## src/rtl/control_sequencer.sv

```systemverilog
// Moore control sequencer for the single-bus 32-bit CPU: fetch/decode/execute
// one instruction at a time, driving datapath strobes from state and IR opcode.
module control_sequencer #(
    parameter int IR_WIDTH = 32,
    parameter int OPC_LSB  = 27
) (
    input  logic                clock,
    input  logic                clear,
    input  logic [IR_WIDTH-1:0] IR,
    input  logic                mem_ready,
    input  logic                stop,
    output logic                PCout,
    output logic                Zlowout,
    output logic                MDRout,
    output logic                Cout,
    output logic                PCin,
    output logic                MARin,
    output logic                MDRin,
    output logic                IRin,
    output logic                Yin,
    output logic                Zin,
    output logic                IncPC,
    output logic                Read,
    output logic                Write,
    output logic                Gra,
    output logic                Grb,
    output logic                Grc,
    output logic                Rin,
    output logic                Rout,
    output logic                BAout,
    output logic [4:0]          alu_op,
    output logic                run
);

    typedef enum logic [3:0] {
        S_INIT, S_T0, S_T1, S_T1W, S_T2, S_T3, S_T4, S_T5, S_T6, S_T7, S_HALT
    } state_t;

    localparam logic [4:0] OP_LD   = 5'b00000;
    localparam logic [4:0] OP_LDI  = 5'b00001;
    localparam logic [4:0] OP_ST   = 5'b00010;
    localparam logic [4:0] OP_ADD  = 5'b00011;
    localparam logic [4:0] OP_SUB  = 5'b00100;
    localparam logic [4:0] OP_AND  = 5'b00101;
    localparam logic [4:0] OP_OR   = 5'b00110;
    localparam logic [4:0] OP_ADDI = 5'b01100;
    localparam logic [4:0] OP_HALT = 5'b11011;

    state_t     state, nxt;
    logic       armed;
    logic [4:0] opc;
    logic       is_rtype, is_addi, is_ldi, is_ld, is_st, is_halt;
    logic       is_mem, is_imm, is_exec;
    logic       unused_ir_bits;

    // IR is the instruction register output, so decoding it keeps outputs
    // a function of registered values only.
    assign opc            = IR[IR_WIDTH-1:OPC_LSB];
    assign unused_ir_bits = ^IR[OPC_LSB-1:0];

    assign is_rtype = (opc == OP_ADD) || (opc == OP_SUB) || (opc == OP_AND) || (opc == OP_OR);
    assign is_addi  = (opc == OP_ADDI);
    assign is_ldi   = (opc == OP_LDI);
    assign is_ld    = (opc == OP_LD);
    assign is_st    = (opc == OP_ST);
    assign is_halt  = (opc == OP_HALT);
    assign is_mem   = is_ld || is_st;
    assign is_imm   = is_addi || is_ldi || is_mem;
    assign is_exec  = is_rtype || is_imm;

    // armed holds INIT for one edge after clear releases before fetching.
    always_ff @(posedge clock or negedge clear) begin
        if (!clear) begin
            state <= S_INIT;
            armed <= 1'b0;
        end else begin
            state <= nxt;
            armed <= 1'b1;
        end
    end

    always_comb begin
        nxt = state;
        case (state)
            S_INIT:       if (armed) nxt = S_T0;
            S_T0:         nxt = stop ? S_HALT : S_T1;
            S_T1, S_T1W:  nxt = mem_ready ? S_T2 : S_T1W;
            S_T2:         nxt = S_T3;
            S_T3:         nxt = is_halt ? S_HALT : (is_exec ? S_T4 : S_T0);
            S_T4:         nxt = S_T5;
            S_T5:         nxt = is_mem ? S_T6 : S_T0;
            S_T6:         if (is_st || mem_ready) nxt = S_T7;
            S_T7:         if (!is_st || mem_ready) nxt = S_T0;
            S_HALT:       nxt = S_HALT;
            default:      nxt = S_INIT;
        endcase
    end

    always_comb begin
        PCout = 1'b0; Zlowout = 1'b0; MDRout = 1'b0; Cout  = 1'b0;
        PCin  = 1'b0; MARin   = 1'b0; MDRin  = 1'b0; IRin  = 1'b0;
        Yin   = 1'b0; Zin     = 1'b0; IncPC  = 1'b0; Read  = 1'b0;
        Write = 1'b0; Gra     = 1'b0; Grb    = 1'b0; Grc   = 1'b0;
        Rin   = 1'b0; Rout    = 1'b0; BAout  = 1'b0;
        alu_op = 5'b00000;
        run    = (state != S_INIT) && (state != S_HALT);
        if (run) begin
            if (is_rtype)    alu_op = opc;
            else if (is_imm) alu_op = OP_ADD;
        end
        case (state)
            S_T0: begin
                PCout = 1'b1; MARin = 1'b1; IncPC = 1'b1; Zin = 1'b1;
            end
            S_T1, S_T1W: begin
                Zlowout = 1'b1; Read = 1'b1; MDRin = 1'b1;
                PCin    = (state == S_T1);
            end
            S_T2: begin
                MDRout = 1'b1; IRin = 1'b1;
            end
            S_T3: if (is_exec) begin
                Grb = 1'b1; Rout = 1'b1; Yin = 1'b1;
                BAout = is_ldi || is_mem;
            end
            S_T4: begin
                if (is_rtype) begin
                    Grc = 1'b1; Rout = 1'b1; Zin = 1'b1;
                end else if (is_imm) begin
                    Cout = 1'b1; Zin = 1'b1;
                end
            end
            S_T5: begin
                Zlowout = is_exec;
                if (is_mem) MARin = 1'b1;
                else if (is_exec) begin
                    Gra = 1'b1; Rin = 1'b1;
                end
            end
            S_T6: begin
                if (is_ld) begin
                    Read = 1'b1; MDRin = 1'b1;
                end else if (is_st) begin
                    Gra = 1'b1; Rout = 1'b1; MDRin = 1'b1;
                end
            end
            S_T7: begin
                if (is_ld) begin
                    MDRout = 1'b1; Gra = 1'b1; Rin = 1'b1;
                end else if (is_st) begin
                    Write = 1'b1;
                end
            end
            default: ;
        endcase
    end

endmodule

```

## config.mk

```make
export PLATFORM = asap7
export DESIGN_NAME = control_sequencer
export DESIGN_NICKNAME = d
export VERILOG_FILES = /design/src/rtl/control_sequencer.sv
export SDC_FILE = /design/constraint.sdc
export NUM_CORES = 1
export LEC_CHECK = 0
export BUFFER_PORTS_ARGS = -buffer_cell BUFx2_ASAP7_75t_R
export CAP_MARGIN = 25
export CORE_MARGIN = 1.5
export CORE_UTILIZATION = 46
export CORNER = TC
export DETAILED_ROUTE_END_ITERATION = 10
export PLACE_DENSITY = 0.86
export SETUP_SLACK_MARGIN = 15.0
export SLEW_MARGIN = 5
export SYNTH_ARGS = -nofsm -noshare
export SYNTH_HDL_FRONTEND = slang
export SYNTH_SLANG_ARGS = --single-unit
```

## constraint.sdc

```tcl
# times in ps, capacitances in fF
create_clock -name clock -period 400 [get_ports clock]
set_input_delay 20 -clock clock [delete_from_list [all_inputs] [get_ports clock]]
set_output_delay 20 -clock clock [all_outputs]
set_load 1 [all_outputs]
```

**After elaboration in Yosys (flattened, before gate mapping)**

Cells that the tools add are included.

- Flip-flop bits (word level): 5
- Input port bits: 36
- Output and inout port bits: 25
- Logic and storage cells: 82

- Eq/ne operators: 22
- Multiplexer cells: 41
- Reduce and logical (&&, ||, !) cells: 17

Operators with widths:

| kind | count |
|---|---|
| 4-bit one-hot mux with 10 select lines | 1 |
| 4-bit 2-to-1 mux | 6 |
| 1-bit 2-to-1 mux | 20 |
| 4-bit by 3-bit equality test with 1-bit output (second input constant) | 4 |
| 5-bit by 3-bit equality test with 1-bit output (second input constant) | 3 |
| 1-bit one-hot mux with 2 select lines | 7 |
| 4-bit equality test (second input constant) | 3 |
| 5-bit by 2-bit equality test with 1-bit output (second input constant) | 2 |
| 1-bit logical OR | 10 |
| 5-bit 2-to-1 mux | 2 |
| 4-bit by 2-bit equality test with 1-bit output (second input constant) | 2 |
| 3-bit 2-to-1 mux | 2 |
| 2-bit inequality test (second input constant) | 3 |
| 1-bit one-hot mux with 3 select lines | 2 |
| 5-bit by 1-bit equality test with 1-bit output (second input constant) | 1 |
| 5-bit by 4-bit equality test with 1-bit output (second input constant) | 1 |
| 5-bit equality test (second input constant) | 1 |
| 5-bit logical NOT | 1 |
| 4-bit by 1-bit equality test with 1-bit output (second input constant) | 1 |
| 4-bit logical NOT | 1 |
| 4-bit inequality test (second input constant) | 1 |
| 4-bit nonzero test | 1 |
| 3-bit AND reduction | 1 |
| 2-bit 2-to-1 mux | 1 |
| 3 further kinds | 3 |

**Depth between registers and ports, before layout**

Gate-level depths: netlist of run 1.

- Depth after elaboration: 8
- Depth in mapped cells: 6

**Worst setup path after synthesis of run 1**

No wires, ideal clock.

- Path kind: register -> output
- Start point: register state[1]
- End point: output port alu_op[0]
- Arrival time: 210.2 ps
- Data required time: 380.0 ps
- Setup slack: 169.8 ps
- Stages on the path, launching flop included: 7
- Buffers on the path: 2
- Cells stage by stage: DFFASRHQNx1 -> BUFx2 -> INVx1 -> AND2x2 -> OR3x1 -> BUFx2 -> OA211x2

- Cells in the longest elaborated chain, start to end: 3
- Elaborated cells on any way between the ends: 4

RTL lines:

| what | RTL line | source |
|---|---|---|
| from (decl) | 49 | `state_t state, nxt;` |
| from (signal assigned) | 77 | `state <= nxt;` |
| 4-bit inequality test / 4-bit nonzero test (equally long branches) | 106 | `run = (state != S_INIT) && (state != S_HALT);` |
| 1-bit logical AND (*) | 106 |  |
| net run | 32 | `output logic run` |
| 5-bit 2-to-1 mux (*) | 107 | `if (run) begin` |
| to (decl) | 31 | `output logic [4:0] alu_op,` |

Mark *: on every way through the listed nets, which the timed path passes. The rest lies on a longest branch.

**Final worst setup path of run 1**

- Start point: register state[2]
- End point: output port Rin

- Cells in the longest elaborated chain, start to end: 2
- Elaborated cells on any way between the ends: 3

RTL lines:

| what | RTL line | source |
|---|---|---|
| 4-bit equality test / 4-bit by 3-bit equality test with 1-bit output (equally long branches) | 111 | `case (state)` |
| 1-bit one-hot mux with 2 select lines (*) | 111 |  |
| to (decl) | 28 | `output logic Rin,` |

Mark *: on every way between the ends. The rest lies on a longest branch, timed or not.

==> metrics.cfg, run 1 <==
[sta]
fin_crit_ps=309
worst-slew-pin-transition_ps=79.8
fin_hold_ws_ps=9.07
rsz0062_at_grt=false
setup_violations=0
slew_viol_final=0
max_freq_ghz=3.23
skew_ps=1.45
max-slew-margin-rel_pct=75.1
hold_viol_final=0
setup-tns-final_ps=0
finalCritPeriodShare_pct=77.3

[cells_and_area]
drive_gt1_share_pct=47.6
synthToLayoutAreaGrowth_pct=28.1
final.fill_count=136
num_antenna_cells=0
fin_nets=180

[placed_design]
place_hpwl_um=234
gp_congestion=0.466
io_buffers=31

[global_route]
grt_max_degree=20
grt_overflow=0
grt_pass1_wl_um=456
grt_use_total_pct=5.78
grt_pass1_vias=1039

[floorplan]
coreArea_um2=22.6
ioPinCount=61
num_rows=17
die_y_um=7.94
start_util_pct=49.7
die_area_um2=63.0
fp.dieW_um=7.94

[synthesis]
synthAdderAreaFrac_pct=0
synthSimpleGateAreaFrac_pct=41.0
synth_comb_area_leader=simple AND/OR/NAND/NOR gates
postSynthAreaPerCell_um2=0.102
seq_area_frac_synth_pct=16.9
synth_xor_area_share_pct=2.86
synth-compound-area-share_pct=24.3
ys_types=27
netlist_area_um2=11.2
synth_seq_cells=5
yosysWarnings=1
postSynthCellCount=110

[setup_path]
arrival_ps=289
cp_max_fo=19
crit_start=state[2]
crit_required_ps=380
r2r_slack_ps=167
end_kind=primary output
reg2reg_to=state[0]
path_common_cell=OR2x2
crit_chain=BUFx3 -> OR2x2 -> OR3x1 -> INVx1 -> AND4x1 -> OR2x2 -> BUFx2
critical-path-slowest-cell=DFFASRHQNx1
cp-start-kind=register
cpPeakStageDelay_ps=56
critical_path_class=reg -> out
reg2reg_depth=4
rr_startpoint=state[1]

[cts]
cts.path.max_buffers=2
clkTransAtPathRegs_ps=12
cts.htree.levels=1
cts_buffers=3
cts_sinks=5
postCtsSetupBuffers=0
clkLatencyLatePin_ps=36
cts_root_buffer=BUFx2
postCtsResizedCells=0
cts_tree=done

[detailed_routing]
drc=0
wl_um=281
drt_first_pass_iters=4
drtIter0Drc=72
ant_nets=0
route.vias.total=1099
routedWlPerCell_um=1.59
vias_per_cell=6.21

[run]
maxCapViolCount=0

[pwr]
p_leak_uw=0.0119
power.density_nw_per_um2=13000
ir_worst_vdd_mv=4.11

[status]
status=complete, no violations

[min_path]
hp-class=in -> async

-- placed cells by master (no fill, tap or decap) --
master / instances
NAND2x1: 7
XNOR2x2: 2
OA211x2: 6
OR3x1: 13
OR4x1: 1
AND5x1: 1
OR2x2: 6
AO21x1: 5
AND3x1: 3
OA21x2: 7
AND2x2: 5
BUFx2: 37
OR5x1: 1
OAI21x1: 2
TIELOx1: 2
AO32x1: 1
DFFASRHQNx1: 5
OR3x2: 1
NOR2x1: 4
TIEHIx1: 6
AND4x1: 7
OA222x2: 1
BUFx3: 2
INVx1: 14
AOI21x1: 3
OR4x2: 1
-- per-stage QoR --
stage	area, um^2	instances	total power [uW]	setup slack, ps	util [%]
after floorplan	11.5	116	143	170	-
after global placement	13.9	171	168	135	61.7
after detailed placement	13.9	171	170	134	61.7
after CTS	14.4	177	187	93.1	63.7
after global routing	14.4	177	195	80.0	63.7
final	14.4	177	186	90.9	63.7
-- cell usage after synthesis (all sizes together) --
library cell  number  share of area (%)
BUF               12                8.7
TIELO              1               0.39
INV               14                5.5
AO32               1                1.0
OR4                2                2.0
OR2                6                4.7
OR3               14                 11
AND2               5                3.9
AND4               7                6.4
OA211              6                6.2
NOR2               4                3.1
XNOR2              2                2.9
OR5                1                1.0
OA222              1                1.6
OAI21              2                2.1
OA21               7                6.4
TIEHI              1               0.39
AOI21              3                3.1
DFFASRHQN          5                 17
AND5               1                1.0
AND3               3                2.3
AO21               5                3.9
NAND2              7                5.5
-- per-layer routing --
layer | wire (um) | up-vias | GRT usage, % | part of all wire (%)
M1 | - | 436 | - | -
M2 | 91 | 547 | 11.6 | 32
M3 | 138 | 91 | 11.5 | 49
M4 | 30 | 25 | 1.71 | 11
M5 | 20 | 0 | 3.33 | 7.1
M6 | 0 | 0 | 0 | 0
M7 | 0 | - | 0 | 0
-- flip-flops by register name, summed over array words and instances (netlist names) --
| signal | cells |
|---|---|
| state | 4 |
| armed | 1 |
-- where the power goes --
part           internal (uW)  switching [uW]
clock network           9.99            6.07
logic                   70.3            64.5
registers               23.0            12.3
-- worst max-delay path by stage --
stage | endpoint | depth (start not counted)
after floorplan | alu_op[0] | 6
after global placement | Rin | 7
after detailed placement | alu_op[0] | 5
after CTS | alu_op[0] | 5
after global routing | Rin | 7
final | Rin | 7
-- timing repair --
action / CTS / global route
hold endpoints to repair: 5 / 0
hold buffers: 2 / 0
endpoints found under the setup margin: 0 / 0
-- cells by family (layout without fill, tap and decap cells) --
kind of cell           Yosys count  count (layout)
AO/OA/AOI/OAI                   25              25
flip-flops                       5               5
AND/OR/NAND/NOR                 50              50
other                            2               8
buffers and inverters           26              53
XOR/XNOR                         2               2
-- final cells by class --
class / instances / area [um^2] / share of cell area (%)
tap: 34 / 0.991 / 6.90
timing repair buffer: 35 / 2.58 / 18.0
tie: 8 / 0.350 / 2.44
multi-input combinational: 77 / 7.64 / 53.2
clock buffer: 4 / 0.292 / 2.03
inverter: 14 / 0.612 / 4.26
sequential: 5 / 1.90 / 13.2
-- critical path, delay by kind of cell, from the launching register on --
| family | cells | cell delay [ps] |
|---|---|---|
| simple gates | 4 | 124 |
| buf+inv | 3 | 70 |
| flops | 1 | 56 |
(Power assumes the default switching activity.)
==> run 2, diff against run 1 <==
- CORE_UTILIZATION: 46 -> 43
- PLACE_DENSITY: 0.86 -> 0.81
- clock period: 400 -> 310 ps (I/O delays scaled with it)
==> run 2 against run 1 <==
Cell area up 3.5%. Hold slack got worse by 4.5 ps. Setup slack got worse by 68 ps. Critical path type unchanged. Largest cell class unchanged. Highest routed layer unchanged.
==> metrics.cfg, run 2 (synthesis results as in run 1) <==
[status]
status=complete, no violations  ; unchanged

[cells_and_area]
final.fill_count=135  ; was 136
regMostFlops=state  ; unchanged
largest_reg_flops=4  ; unchanged
drive_gt1_share_pct=49.3  ; was 47.6%
seq_area_um2=1.90  ; unchanged
final_common_cell=BUFx2  ; unchanged
post-route-cell-area_um2=14.9  ; was 14.4 um^2
top_regs=state: 4 flops, armed: 1 flops  ; unchanged
multi_input_area_um2=7.64  ; unchanged
synthToLayoutAreaGrowth_pct=32.5  ; was 28.1%
final_cell_mix=37 x BUFx2, 14 x INVx1, 13 x OR3x1  ; unchanged
num_antenna_cells=0  ; unchanged
fin_nets=185  ; was 180

[setup_path]
arrival_ps=271  ; was 289 ps
reg2reg_to=state[0]  ; unchanged
rr_startpoint=state[1]  ; unchanged
cpPeakStageDelay_ps=74  ; was 56 ps
critical-path-slowest-cell=DFFASRHQNx1  ; unchanged
crit_required_ps=295  ; was 380 ps
end_kind=primary output  ; unchanged
r2r_slack_ps=85  ; was 167 ps
crit_chain=INVx1 -> AND2x2 -> OR3x1 -> OA211x2 -> BUFx2  ; was BUFx3 -> OR2x2 -> OR3x1 -> INVx1 -> AND4x1 -> OR2x2 -> BUFx2
cp_max_fo=5  ; was 19
critical_path.top_delay_family=flip-flops  ; was simple AND/OR/NAND/NOR gates
cp-start-kind=register  ; unchanged
reg2reg_depth=5  ; was 4
cp_num_cells=5  ; was 7
critical_path_class=reg -> out  ; unchanged
path_buf_inv=2  ; was 3

[sta]
max_freq_ghz=3.49
slew_viol_final=0  ; unchanged
finalCritPeriodShare_pct=92.5
rsz0062_at_grt=false  ; unchanged
setup_violations=0  ; unchanged
setup-tns-final_ps=0  ; unchanged
worst-slew-pin-transition_ps=58.0  ; was 79.8 ps
hold_viol_final=0  ; unchanged
skew_ps=1.41  ; was 1.45 ps
max-slew-margin-rel_pct=81.9  ; was 75.1%
fin_crit_ps=287

[min_path]
hp-class=in -> async  ; unchanged

[floorplan]
num_rows=18  ; was 17
ioPinCount=61  ; unchanged
start_util_pct=45.4  ; was 49.7%
die_area_um2=65.7  ; was 63.0 um^2
fp.dieW_um=8.11  ; was 7.94 um
coreArea_um2=24.7  ; was 22.6 um^2
die_y_um=8.11  ; was 7.94 um

[detailed_routing]
wl_m4_um=32  ; was 30 um
routedWlPerCell_um=1.53  ; was 1.59 um
wl_um=281  ; unchanged
wl_m2_um=91  ; unchanged
ant_nets=0  ; unchanged
route.vias.total=1108  ; was 1099
drc=0  ; unchanged
vias_per_cell=6.02  ; was 6.21
route.m3.wl_um=139  ; was 138 um
drtIter0Drc=61  ; was 72
drt_first_pass_iters=2  ; was 4

[pwr]
ir_worst_vdd_mv=5.88  ; was 4.11 mV
pwr-share-seq_pct=15.1  ; was 19.0%
p_clk_share_pct=8.0  ; was 8.6%
power_frac_comb_pct=76.9  ; was 72.4%
p_switching_uw=110  ; was 82.9 uW
power.density_nw_per_um2=17100  ; was 13000 nW/um^2
switching_share_pct=43.2  ; was 44.5%
p_leak_uw=0.0125  ; was 0.0119 uW
power.internal_uw=145  ; was 103 uW

[run]
maxCapViolCount=0  ; unchanged

[global_route]
grt_pass1_wl_um=456  ; unchanged
grt_pass1_vias=1018  ; was 1039
grt_max_degree=19  ; was 20
grt_overflow=0  ; unchanged
grt_use_total_pct=5.12  ; was 5.78%

[cts]
cts_tree=done  ; unchanged
cts_buffers=3  ; unchanged
clkLatencyLatePin_ps=35  ; was 36 ps
cts_sinks=5  ; unchanged
postCtsResizedCells=0  ; unchanged
cts.htree.levels=1  ; unchanged
clkTransAtPathRegs_ps=12  ; about the same
cts_root_buffer=BUFx2  ; unchanged
cts.path.max_buffers=2  ; unchanged

[placed_design]
io_buffers=31  ; unchanged
place_hpwl_um=234  ; about the same
gp_congestion=0.479  ; was 0.466
place_area_um2=14.0  ; was 13.9 um^2

run 2: cell types whose count changed in the layout (fill, tap and decap cells not counted), sizes merged:
cell | before | now
BUF | 39 | 44
run 2: timing repair:
| action | CTS | global route |
|---|---|---|
| setup endpoints to repair | 4 | 0 |
| endpoints found under the hold margin | 5 | 0 |
| setup buffers | 5 | 0 |
| hold buffers | 2 | 0 |
run 2: worst register-to-register path, stage delays in order (launching register included):
cell and delay, ps:
DFFASRHQNx1 76, BUFx3 29, NAND2x1 10, OR3x1 36
OR3x1 30, OA211x2 37
run 2: metal layers:
metal  vias up  track usage [%]  share of wire, %
M7           -                0                 0
M6           0                0                 0
M5           0             1.69               6.4
M4          21             2.03                11
M3          86             10.6                49
M2         555             10.5                32
M1         446                -                 -
run 2: area by class of cell:
class / count / share of cell area [%]
tie cells: 8 / 2.36
repair buffers: 40 / 20.3
clock buffers: 4 / 1.96
inverters: 14 / 4.12
flip-flops and latches: 5 / 12.8
well taps: 36 / 7.07
multi-input cells: 77 / 51.4
run 2: power groups by stage:
stage | Clock, uW | Sequential, uW | Combinational, uW
finish | 20.3 | 38.4 | 196
global placement | 0 | 42.2 | 176
floorplan | 0 | 33.8 | 150
CTS | 20.5 | 38.2 | 196
detailed placement | 0 | 42.5 | 177
global route | 21.4 | 39.0 | 205
run 2: how the worst max path moves through the flow:
stage                           end  slack (ps)     start
after floorplan           alu_op[0]          84  state[1]
after global placement    alu_op[0]          50  state[3]
after detailed placement  alu_op[0]          47  state[3]
after CTS                 alu_op[0]          26  state[3]
after global routing      alu_op[0]          18  state[3]
final                     alu_op[0]          23  state[3]
run 2: through the flow:
step           std cells  total power, uW  hold WS [ps]  setup slack [ps]  utilization [%]
3_5_place_dp         173              220          11.4              47.2             56.7
3_3_place_gp         173              218          11.0              50.3             56.7
2_1_floorplan        116              184         -5.66              84.3                -
6_report             184              255          4.59              23.1             60.2
4_1_cts              184              255          3.24              26.2             60.2
5_1_grt              184              265          4.22              17.5             60.2
==> run 3, diff against run 2 <==
- PLACE_DENSITY: 0.81 -> 0.78
==> run 3 against run 2 <==
Total power increased by 1.3%. Wire length increased by 0.71%. Clock power increased by 2%. Sequential share of layout area about the same. Sequential cell count unchanged. Clock skew about the same. Final cell count unchanged. Maximum frequency increased by 1.5%. Core utilization increased by 0.24 points. Highest routed layer unchanged.
==> metrics.cfg, run 3 (synthesis results as in run 1) <==
[status]
status=complete, no violations  ; unchanged

[cts]
cts_buffers=3  ; unchanged
clkTransAtPathRegs_ps=12  ; about the same
clkLatencyLatePin_ps=36  ; was 35 ps
cts.htree.levels=1  ; unchanged
cts.path.max_buffers=2  ; unchanged
cts_sinks=5  ; unchanged
cts_tree=done  ; unchanged
cts_root_buffer=BUFx2  ; unchanged

[setup_path]
arrival_ps=267  ; was 271 ps
crit_chain=BUFx3 -> NAND2x1 -> OR3x1 -> OR3x1 -> INVx1 -> OR2x2 -> BUFx2  ; was INVx1 -> AND2x2 -> OR3x1 -> OA211x2 -> BUFx2
r2r_slack_ps=81  ; was 85 ps
cp-start-kind=register  ; unchanged
cpPeakStageDelay_ps=58  ; was 74 ps
critical-path-slowest-cell=DFFASRHQNx1  ; unchanged
rr_startpoint=state[2]  ; was state[1]
reg2reg_depth=5  ; unchanged
critical_path_class=reg -> out  ; unchanged
worstSetupEndpoint=Rin  ; was alu_op[0]
end_kind=primary output  ; unchanged
cp_max_fo=18  ; was 5
reg2reg_to=state[0]  ; unchanged
crit_start=state[2]  ; was state[3]
path_common_cell=OR3x1
crit_required_ps=295  ; about the same

[floorplan]
ioPinCount=61  ; unchanged
num_rows=18  ; unchanged
die_y_um=8.11  ; unchanged
start_util_pct=45.4  ; unchanged
fp.dieW_um=8.11  ; unchanged
coreArea_um2=24.7  ; unchanged
die_area_um2=65.7  ; unchanged

[cells_and_area]
num_antenna_cells=0  ; unchanged
synthToLayoutAreaGrowth_pct=33.0  ; was 32.5%
largest_reg_flops=4  ; unchanged
post-route-cell-area_um2=14.9  ; about the same
final_cell_mix=37 x BUFx2, 14 x INVx1, 13 x OR3x1  ; unchanged
top_regs=state: 4 flops, armed: 1 flops  ; unchanged
final.fill_count=157  ; was 135
regMostFlops=state  ; unchanged
drive_gt1_share_pct=49.3  ; unchanged
final_common_cell=BUFx2  ; unchanged
fin_nets=185  ; unchanged

[placed_design]
gp_congestion=0.458  ; was 0.479
place_hpwl_um=228  ; was 234 um
io_buffers=31  ; unchanged
place_area_um2=14.0  ; unchanged

[detailed_routing]
ant_nets=0  ; unchanged
drc=0  ; unchanged
drtIter0Drc=56  ; was 61
vias_per_cell=6.16  ; was 6.02
wl_um=283  ; was 281 um
route.vias.total=1133  ; was 1108
routedWlPerCell_um=1.54  ; was 1.53 um
drt_first_pass_iters=2  ; unchanged

[sta]
setup_violations=0  ; unchanged
worst-slew-pin-transition_ps=50.4  ; was 58.0 ps
max-slew-margin-rel_pct=84.2  ; was 81.9%
skew_ps=1.43  ; was 1.41 ps
finalCritPeriodShare_pct=91.2  ; was 92.5%
max_freq_ghz=3.54  ; was 3.49 GHz
hold_viol_final=0  ; unchanged
fin_crit_ps=283  ; was 287 ps
setup-tns-final_ps=0  ; unchanged
slew_viol_final=0  ; unchanged
rsz0062_at_grt=false  ; unchanged

[run]
maxCapViolCount=0  ; unchanged

[pwr]
power.density_nw_per_um2=17300  ; was 17100 nW/um^2
ir_worst_vdd_mv=6.47  ; was 5.88 mV
p_leak_uw=0.0127  ; was 0.0125 uW

[global_route]
grt_pass1_wl_um=471  ; was 456 um
grt_max_degree=19  ; unchanged
grt_pass1_vias=1035  ; was 1018
grt_overflow=0  ; unchanged
grt_use_total_pct=5.31  ; was 5.12%

[min_path]
hp-class=in -> async  ; unchanged

-- run 3: worst min path at each step --
stage | cells after the start | slack (ps) | endpoint | from
floorplan | 0 | -6 | armed | clear
global placement | 1 | 11 | state[2] | clear
detailed placement | 1 | 11 | state[2] | clear
CTS | 3 | 2 | state[1] | clear
global route | 3 | 3 | state[2] | clear
finish | 3 | 4 | state[1] | clear
-- run 3: worst max-delay path: cells and delay by family, from the launching register on --
kind,cells,cell delay [ps]
buffers and inverters,3,67
DFF,1,58
and+or+nand+nor,4,101
-- run 3: per-stage QoR --
stage               cells  worst slack [ps]  hold WS [ps]  total power [uW]  utilization (%)
floorplan             116              84.3         -5.66               184                -
global placement      173              50.7          11.1               218             56.7
finish                184              27.3          3.64               258             60.5
global route          184              20.1          2.90               269             60.5
detailed placement    173              47.6          11.3               220             56.7
CTS                   184              31.3          2.44               257             60.5
-- run 3: repair_timing --
| item | in CTS | in global routing |
|---|---|---|
| hold buffers | 2 | 0 |
| endpoints found under the hold margin | 5 | 0 |
| resized for setup | 0 | 0 |
| setup buffers | 5 | 0 |
| endpoints found under the setup margin | 4 | 0 |
-- run 3: layer usage --
layer | wire length (um) | global-route usage [%] | vias up
M1 | - | - | 446
M7 | 0 | 0 | -
M3 | 140 | 10.8 | 87
M2 | 94 | 10.8 | 575
M5 | 19 | 2.44 | 0
M6 | 0 | 0 | 0
M4 | 28 | 1.91 | 25
-- run 3: final cells by class --
class | count | area [um^2] | area share, %
clock buffers | 4 | 0.292 | 1.96
inverters | 14 | 0.612 | 4.11
multi-input cells | 77 | 7.64 | 51.2
flip-flops and latches | 5 | 1.90 | 12.7
well taps | 36 | 1.05 | 7.04
tie cells | 8 | 0.350 | 2.35
repair buffers | 40 | 3.08 | 20.6
-- run 3: power by group --
| part | leakage [uW] | total, uW | internal [uW] | switching [uW] |
|---|---|---|---|---|
| logic | 0.0116 | 203 | 104 | 98.7 |
| clock network | 0.000273 | 20.7 | 12.9 | 7.81 |
| registers | 0.000857 | 34.5 | 29.6 | 4.89 |
| total | 0.0127 | 258 | 146 | 111 |
